`src/rtl/mc_sequencer_pkg.sv`:
```
// Shared encodings for the multicycle sequencer: opcodes, FSM states, ALU ops, pc mux selects.
package mc_sequencer_pkg;

  localparam logic [6:0] OpcOp     = 7'b0110011;
  localparam logic [6:0] OpcOpImm  = 7'b0010011;
  localparam logic [6:0] OpcLui    = 7'b0110111;
  localparam logic [6:0] OpcLoad   = 7'b0000011;
  localparam logic [6:0] OpcStore  = 7'b0100011;
  localparam logic [6:0] OpcBranch = 7'b1100011;
  localparam logic [6:0] OpcJal    = 7'b1101111;
  localparam logic [6:0] OpcJalr   = 7'b1100111;

  typedef enum logic [2:0] {
    StIf  = 3'd0,
    StId  = 3'd1,
    StEx  = 3'd2,
    StMem = 3'd3,
    StWb  = 3'd4,
    StErr = 3'd7
  } state_e;

  typedef enum logic [3:0] {
    ClsR,
    ClsIAlu,
    ClsLui,
    ClsLoad,
    ClsStore,
    ClsBranch,
    ClsJal,
    ClsJalr,
    ClsIllegal
  } inst_cls_e;

  localparam logic [3:0] AlucAdd = 4'b0000;
  localparam logic [3:0] AlucSub = 4'b1000;
  localparam logic [3:0] AlucSra = 4'b1101;

  localparam logic [1:0] PcsP4     = 2'b00;
  localparam logic [1:0] PcsBranch = 2'b01;
  localparam logic [1:0] PcsJalr   = 2'b10;
  localparam logic [1:0] PcsJal    = 2'b11;

endpackage

```
`src/rtl/mc_decode.sv`:
```
// Combinational instruction decode: instruction class, illegal flag and ALU operation.
module mc_decode
  import mc_sequencer_pkg::*;
(
  input  logic [31:0] inst_i,
  output inst_cls_e   cls_o,
  output logic        illegal_o,
  output logic [3:0]  aluc_o
);

  logic [6:0] opcode;
  logic [2:0] funct3;

  assign opcode = inst_i[6:0];
  assign funct3 = inst_i[14:12];

  always_comb begin
    cls_o = ClsIllegal;
    case (opcode)
      OpcOp:     cls_o = ClsR;
      OpcOpImm:  cls_o = ClsIAlu;
      OpcLui:    cls_o = ClsLui;
      OpcLoad:   cls_o = ClsLoad;
      OpcStore:  cls_o = ClsStore;
      // Only beq/bne are supported; other branch conditions trap.
      OpcBranch: cls_o = (funct3[2:1] == 2'b00) ? ClsBranch : ClsIllegal;
      OpcJal:    cls_o = ClsJal;
      OpcJalr:   cls_o = ClsJalr;
      default:   cls_o = ClsIllegal;
    endcase
  end

  always_comb begin
    aluc_o = AlucAdd;
    case (cls_o)
      ClsR:      aluc_o = {inst_i[30], funct3};
      ClsIAlu:   aluc_o = (funct3 == 3'b101 && inst_i[30]) ? AlucSra : {1'b0, funct3};
      ClsBranch: aluc_o = AlucSub;
      default:   aluc_o = AlucAdd;
    endcase
  end

  assign illegal_o = (cls_o == ClsIllegal);

  logic unused_inst;
  assign unused_inst = ^{inst_i[31], inst_i[29:15], inst_i[11:7]};

endmodule

```
`src/rtl/mc_sequencer.sv`:
```
// Multicycle control FSM: IF/ID/EX/MEM/WB sequencing with a sticky error state.
module mc_sequencer
  import mc_sequencer_pkg::*;
(
  input  logic        clk_i,
  input  logic        rst_i,
  input  logic [31:0] inst_i,
  input  logic        zero_i,
  input  logic        mem_ready_i,
  output logic        mem_req_o,
  output logic        iord_o,
  output logic        wmem_o,
  output logic        ir_we_o,
  output logic        pc_we_o,
  output logic [1:0]  pcsource_o,
  output logic        wreg_o,
  output logic        m2reg_o,
  output logic        link_o,
  output logic        aluimm_o,
  output logic [3:0]  aluc_o,
  output logic        illegal_o,
  output logic [2:0]  state_o
);

  state_e    state_q, state_d;
  inst_cls_e cls;
  logic      dec_illegal;
  logic [3:0] dec_aluc;
  logic      br_taken;

  mc_decode u_decode (
    .inst_i    (inst_i),
    .cls_o     (cls),
    .illegal_o (dec_illegal),
    .aluc_o    (dec_aluc)
  );

  assign br_taken = ((inst_i[14:12] == 3'b000) && zero_i) ||
                    ((inst_i[14:12] == 3'b001) && !zero_i);

  always_ff @(posedge clk_i or posedge rst_i) begin
    if (rst_i) begin
      state_q <= StIf;
    end else begin
      state_q <= state_d;
    end
  end

  always_comb begin
    state_d    = state_q;
    mem_req_o  = 1'b0;
    iord_o     = 1'b0;
    wmem_o     = 1'b0;
    ir_we_o    = 1'b0;
    pc_we_o    = 1'b0;
    pcsource_o = PcsP4;
    wreg_o     = 1'b0;
    m2reg_o    = 1'b0;
    link_o     = 1'b0;
    aluimm_o   = 1'b0;
    aluc_o     = AlucAdd;
    illegal_o  = 1'b0;

    unique case (state_q)
      StIf: begin
        mem_req_o = 1'b1;
        if (mem_ready_i) begin
          // Keep the instruction register quiet while reset is held.
          ir_we_o = !rst_i;
          state_d = StId;
        end
      end
      StId: begin
        state_d = dec_illegal ? StErr : StEx;
      end
      StEx: begin
        aluimm_o = (cls != ClsR) && (cls != ClsBranch);
        aluc_o   = dec_aluc;
        case (cls)
          ClsBranch: begin
            pc_we_o    = 1'b1;
            pcsource_o = br_taken ? PcsBranch : PcsP4;
            state_d    = StIf;
          end
          ClsLoad, ClsStore: state_d = StMem;
          default:           state_d = StWb;
        endcase
      end
      StMem: begin
        mem_req_o = 1'b1;
        iord_o    = 1'b1;
        wmem_o    = (cls == ClsStore);
        aluc_o    = dec_aluc;
        if (mem_ready_i) begin
          if (cls == ClsStore) begin
            pc_we_o = 1'b1;
            state_d = StIf;
          end else begin
            state_d = StWb;
          end
        end
      end
      StWb: begin
        wreg_o  = 1'b1;
        pc_we_o = 1'b1;
        m2reg_o = (cls == ClsLoad);
        link_o  = (cls == ClsJal) || (cls == ClsJalr);
        aluc_o  = dec_aluc;
        if (cls == ClsJal) begin
          pcsource_o = PcsJal;
        end else if (cls == ClsJalr) begin
          pcsource_o = PcsJalr;
        end
        state_d = StIf;
      end
      StErr: begin
        illegal_o = 1'b1;
      end
      default: begin
        state_d = StErr;
      end
    endcase
  end

  assign state_o = state_q;

endmodule

```
`config.mk`:
```
export PLATFORM = ihp-sg13g2
export DESIGN_NAME = mc_sequencer
export DESIGN_NICKNAME = d
export VERILOG_FILES = /design/src/rtl/mc_sequencer_pkg.sv /design/src/rtl/mc_decode.sv /design/src/rtl/mc_sequencer.sv
export SDC_FILE = /design/constraint.sdc
export NUM_CORES = 1
export LEC_CHECK = 0
export BUFFER_PORTS_ARGS = -buffer_cell sg13g2_buf_2
export CAP_MARGIN = 20
export CORE_AREA = 18 18 81 84
export DETAILED_ROUTE_END_ITERATION = 10
export DIE_AREA = 0 0 99 102
export GPL_TIMING_DRIVEN = 0
export PLACE_DENSITY = 0.51
export SETUP_SLACK_MARGIN = 0.15
export SLEW_MARGIN = 5
export SYNTH_ARGS = -nofsm -noshare
export SYNTH_HDL_FRONTEND = slang
export SYNTH_SLANG_ARGS = --single-unit
```
`constraint.sdc`:
```
create_clock -name clk_i -period 1.7 [get_ports clk_i]
set_input_delay 0.34 -clock clk_i [delete_from_list [all_inputs] [get_ports clk_i]]
set_output_delay 0.34 -clock clk_i [all_outputs]
set_load 0.01 [all_outputs]
```
==> impl_metrics.ini, run 1 <==
[grt]
grt_pass1_wl_mm = 4.305
grt_pass1_vias = 694
antenna_found_initial = 0
grt-ovfl-total = 0
grt_max_degree = 9
grt_usage_pct = 3.911

[timing]
setup_viol = 0
drv_slew = 0
fin_skew_ns = 0.001903
max_freq_mhz = 629.0
hold_viol_final = 0
drv_fanout = 0
tightest_slew_ns = 0.1866
period_minus_slack_ns = 1.590
rsz0062_at_grt = yes
slew_headroom_pct = 92.56
timing.final.crit_share_pct = 93.52

[floorplan]
core_um2 = 4010
die_area_um2 = 10100
die_w_um = 99
start_util_pct = 19.82
die_y_um = 102
io_pins = 55
tapCellCount = 0
rows = 17

[synthesis]
yosys-top-cells-area = dfrbpq_1 18%, nand2_1 8.2%, nor4_1 6.8%
yosys.cell_types.count = 23
synthesis.instances = 72
syn_nets = 108
synth_seq_cells = 3
yosys.area.top_type = dfrbpq_1
yosysWarnings = 1
synthesis.area_um2 = 794.7
yosysSeqAreaShare_pct = 18.49
synth_top_area_share_pct = 18.49
synth.avg_cell_area_um2 = 11.04

[worst_setup_path]
crit_fanout = 4
r2r_setup_slack_ns = 0.60
endpoint_kind = primary output
critPathRequiredTime_ns = 1.36
startpoint = inst_i[3]
cp_data_arrival_time_ns = 1.25
reg2regPathDepth = 6
rr_startpoint = state_o[0]$_DFFE_PP0P_
path_class = primary input to primary output
start_kind = primary input

[clock_tree]
numCtsBuffers = 3
cts_tree = built
insertion_delay_ns = 0.14
cts_max_level = 1
cts.reportedPaths.clkPinSlew_ns = 0.03
cts_buffer_depth = 2
clkSinkCount = 3
root_buffer = buf_2

[cells_and_area]
mostFrequentLayoutCell = buf_2
largest_reg_flops = 3
n_antenna_cell = 0
final_cell_mix = 38 x buf_2, 11 x buf_1, 10 x inv_1
syn_to_final_growth_pct = 61.42
drive_gt1_share_pct = 37.19
layout.cells.non_filler = 121
fin_nets = 158
fin_area_um2 = 1283

[power]
p_leak_nw = 174.3
ir_drop_uv = 229.7
powerDensity_nw_per_um2 = 139.3

[placement]
placed_area_um2 = 1109
placed_cells = 107
hpwl_mm = 2.226
port_buffers = 33
place_congestion = 0.5049

[route]
num_vias = 672
firstDrtPassIters = 4
wl_metal3_mm = 1.186
wl_per_cell_um = 23.31
drt-initial-drc-count = 61
viasPerCell = 5.554
ant_nets = 0
totalWireLength_mm = 2.821
drt-metal2-wl_mm = 1.618
metal4_length_um = 15
drc_errors = 0

[job]
cap_violations = 0

[run_status]
status = finished, final reports clean

[min_path]
holdCritStartpoint = state_o[0]$_DFFE_PP0P_
holdPathStages = 2
hold_class = flop to flop
[synth_stat cells]
| cell type | instances |
|---|---|
| nand3_1 | 5 |
| nand4_1 | 1 |
| xnor2_1 | 1 |
| nand3b_1 | 3 |
| dfrbpq_1 | 3 |
| nand2_1 | 9 |
| nor2_1 | 6 |
| o21ai_1 | 6 |
| nor4_1 | 5 |
| a21o_1 | 1 |
| xor2_1 | 1 |
| a221oi_1 | 2 |
| a22oi_1 | 1 |
| inv_1 | 9 |
| a21oi_1 | 4 |
| and3_1 | 3 |
| and4_1 | 1 |
| nand2b_1 | 1 |
| nor3_1 | 2 |
| buf_1 | 2 |
| nor4_2 | 1 |
| nor3_2 | 1 |
| and2_1 | 4 |
[repair_timing]
item	CTS	global route
pin swaps	3	6
cloned	0	0
endpoints found under the setup margin	9	9
setup buffers	4	6
hold buffers	0	0
gates resized for setup	3	6
[worst max-delay path, cell delays in order]
cell	delay, ns
buf_16	0.06
nand3b_1	0.18
nor3_2	0.10
nand4_1	0.14
buf_2	0.12
nor4_2	0.13
a21o_1	0.10
buf_2	0.08
[where the power goes]
group                    switching, W  total (W)  internal [W]
clock                       0.0000239  0.0000602     0.0000362
sequential     0.00000000000000000195  0.0000852     0.0000852
combinational               0.0000165  0.0000334     0.0000169
[final timing paths]
check | to
worst max register to register | state_o[2]$_DFFE_PP0P_
max in group asynchronous | state_o[1]$_DFFE_PP0P_
worst min register to register | state_o[1]$_DFFE_PP0P_
worst max-delay path | pcsource_o[0]
min in group asynchronous | state_o[2]$_DFFE_PP0P_
worst min-delay path | state_o[1]$_DFFE_PP0P_
[through the flow]
step | setup slack, ns | util (%) | total power [W] | hold slack (ns) | setup TNS (ns)
6_report | 0.1102 | 31.99 | 0.0001787 | 0.4115 | 0
3_5_place_dp | -0.007128 | 27.65 | 0.0001121 | 0.3779 | -0.008431
3_3_place_gp | -0.02804 | 27.29 | 0.0001118 | 0.3710 | -0.04981
2_1_floorplan | 0.2561 | - | 0.00009407 | 0.3550 | 0
4_1_cts | 0.1391 | 29.86 | 0.0001746 | 0.3887 | 0
5_1_grt | -0.01407 | 31.99 | 0.0001915 | 0.4505 | -0.01407
[per-layer routing]
layer / vias to the layer above / share of wire [%] / GRT usage [%]
Metal3: 6 / 42 / 5.723
Metal5: - / 0 / 0
Metal1: 357 / - / -
Metal4: 0 / 0.53 / 0
Metal2: 309 / 57 / 10.39
[cells by family after synthesis]
group / count (synthesis) / synth area share [%]
buf+inv: 11 / 7.991
compound gates: 14 / 18.03
flops: 3 / 18.49
simple gates: 42 / 51.83
xor+xnor: 2 / 3.653
[cell type report]
type                    instances  area, um2
clock inverters                 1      5.443
repair buffers                 45      428.2
fillers                       283       2727
inverters                       9      48.99
flip-flops and latches          3      147.0
multi-input cells              58      611.5
clock buffers                   3      27.22
plain buffers                   2      14.52
(Power assumes the default switching activity.)
==> inputs of run 2 (changes only) <==
--- a/config.mk
+++ b/config.mk
@@ -5,11 +5,12 @@
 export SDC_FILE = /design/constraint.sdc
 export NUM_CORES = 1
 export LEC_CHECK = 0
+export ABC_CLOCK_PERIOD_IN_PS = 1700
 export BUFFER_PORTS_ARGS = -buffer_cell sg13g2_buf_2
 export CAP_MARGIN = 20
-export CORE_AREA = 18 18 81 84
+export CORE_AREA = 25 25 88 91
 export DETAILED_ROUTE_END_ITERATION = 10
-export DIE_AREA = 0 0 99 102
+export DIE_AREA = 0 0 113 116
 export GPL_TIMING_DRIVEN = 0
 export PLACE_DENSITY = 0.51
 export SETUP_SLACK_MARGIN = 0.15
==> run 2 against run 1 <==
  * Flip-flop and latch count is the same
  * Clock skew is essentially flat
  * Design area shrank 2.1%
  * Global-route usage shrank 0.86 points
  * Largest cell class unchanged
==> impl_metrics.ini, run 2 (synthesized netlist as in run 1, its figures left out) <==
[run_status]
status = finished, final reports clean

[route]
ant_nets = 0
viasPerCell = 5.686
num_vias = 671
wl_metal3_mm = 1.260
metal4_length_um = 44
firstDrtPassIters = 4
drt-metal2-wl_mm = 1.795
drt-initial-drc-count = 64
drc_errors = 0
wl_per_cell_um = 26.27
totalWireLength_mm = 3.100

[worst_setup_path]
endpoint_kind = primary output
start_kind = primary input
critPathMaxStageDelay_ns = 0.26
slowest_stage = nand3b_1
path_buf_inv = 3
cp_data_arrival_time_ns = 1.29
cp_top_family = simple AND/OR/NAND/NOR gates
path_class = primary input to primary output
crit_fanout = 5
critPathRequiredTime_ns = 1.36
worstPathCellList = buf_16 > nand3b_1 > nor3_2 > nand4_1 > buf_2 > nand3b_1 > nand3_1 > buf_2

[clock_tree]
cts_tree = built
cts_hold_buf = 0
cts.reportedPaths.clkPinSlew_ns = 0.03
cts_buffer_depth = 2
root_buffer = buf_2
cts_max_level = 1
insertion_delay_ns = 0.14
numCtsBuffers = 3
clkSinkCount = 3

[timing]
setup_viol = 0
hold_viol_final = 0
max_freq_mhz = 613.9
drv_slew = 0
fin_setup_tns_ns = 0
period_minus_slack_ns = 1.629
drv_fanout = 0
rsz0062_at_grt = yes
tightest_slew_ns = 0.2674
fin_skew_ns = 0.002033
timing.final.crit_share_pct = 95.81
slew_headroom_pct = 89.34

[floorplan]
die_y_um = 116
die_w_um = 113
io_pins = 55
rows = 17
core_um2 = 4010
tapCellCount = 0
start_util_pct = 19.82
die_area_um2 = 13110

[placement]
hpwl_mm = 2.518
place_congestion = 0.5249
placed_area_um2 = 1109
placed_cells = 107
port_buffers = 33

[grt]
grt-ovfl-total = 0
grt_pass1_vias = 654
grt_pass1_wl_mm = 4.291
grt_usage_pct = 3.053
antenna_found_initial = 0
grt_max_degree = 9

[cells_and_area]
mostFrequentLayoutCell = buf_2
largest_reg_flops = 3
n_antenna_cell = 0
layout.cells.non_filler = 118
syn_to_final_growth_pct = 57.99
fin_nets = 155
final_cell_mix = 37 x buf_2, 10 x inv_1, 9 x nand2_1, 9 x buf_1
fin_area_um2 = 1256
drive_gt1_share_pct = 36.44
fill_cells = 301
utilization_pct = 31.31

[min_path]
hold_class = flop to flop

[power]
p_leak_nw = 173.5
pwr-share-comb_pct = 18.7
internal_power_w = 0.0001380
power_frac_clock_pct = 33.1
power.share.switching_pct = 21.92
powerDensity_nw_per_um2 = 140.9
power_frac_seq_pct = 48.2
ir_drop_uv = 219.4
power_w = 0.0001769
p_sw_w = 0.00003877

[job]
cap_violations = 0
-- run 2: power groups by stage --
stage                     Clock (W)  Combinational (W)  Sequential [W]
after global routing      0.0000632          0.0000364       0.0000852
after floorplan                   0         0.00000817       0.0000859
after global placement            0          0.0000259       0.0000859
after detailed placement          0          0.0000264       0.0000859
final                     0.0000585          0.0000331       0.0000852
after CTS                 0.0000592          0.0000278       0.0000852
-- run 2: path summary, 6_finish.rpt --
path | end | cells past startpoint | slack (ns) | from
worst min-delay path | state_o[1]$_DFFE_PP0P_ | 2 | 0.39 | state_o[0]$_DFFE_PP0P_
worst min register to register | state_o[1]$_DFFE_PP0P_ | 2 | 0.39 | state_o[0]$_DFFE_PP0P_
min in group asynchronous | state_o[0]$_DFFE_PP0P_ | 2 | 0.47 | rst_i
worst max register to register | state_o[2]$_DFFE_PP0P_ | 6 | 0.58 | state_o[0]$_DFFE_PP0P_
max in group asynchronous | state_o[1]$_DFFE_PP0P_ | 2 | 1.21 | rst_i
worst max-delay path | pc_we_o | 8 | 0.07 | inst_i[3]
-- run 2: what timing repair did --
item                                    in CTS  in global routing
setup buffers                                4                  3
pin swaps                                    1                  6
resized for setup                            1                  6
endpoints found under the setup margin       9                  9
-- run 2: layer usage --
layer / up-vias / track usage (%) / part of all wire [%]
Metal5: - / 0 / 0
Metal4: 0 / 0 / 1.4
Metal3: 12 / 4.759 / 41
Metal2: 306 / 7.736 / 58
Metal1: 353 / - / -
-- run 2: per-stage QoR --
| stage | setup slack (ns) | hold WS [ns] |
|---|---|---|
| 6_report | 0.07116 | 0.3906 |
| 5_1_grt | -0.01262 | 0.4290 |
| 3_5_place_dp | -0.04835 | 0.3820 |
| 2_1_floorplan | 0.2561 | 0.3550 |
| 4_1_cts | 0.1047 | 0.3928 |
| 3_3_place_gp | -0.03376 | 0.3746 |
-- run 2: layout make-up --
type / count / area [um2] / area share [%]
Multi-Input combinational cell: 58 / 607.8 / 48.41
Timing Repair Buffer: 42 / 404.6 / 32.23
Sequential cell: 3 / 147.0 / 11.71
Inverter: 9 / 48.99 / 3.902
Clock buffer: 3 / 27.22 / 2.168
Buffer: 2 / 14.52 / 1.156
Clock inverter: 1 / 5.443 / 0.4335
-- run 2: worst min-delay path, cell delays in order (launching register included) --
cell and delay (ns):
dfrbpq_1 0.21, nor2_1 0.10, a21oi_1 0.05
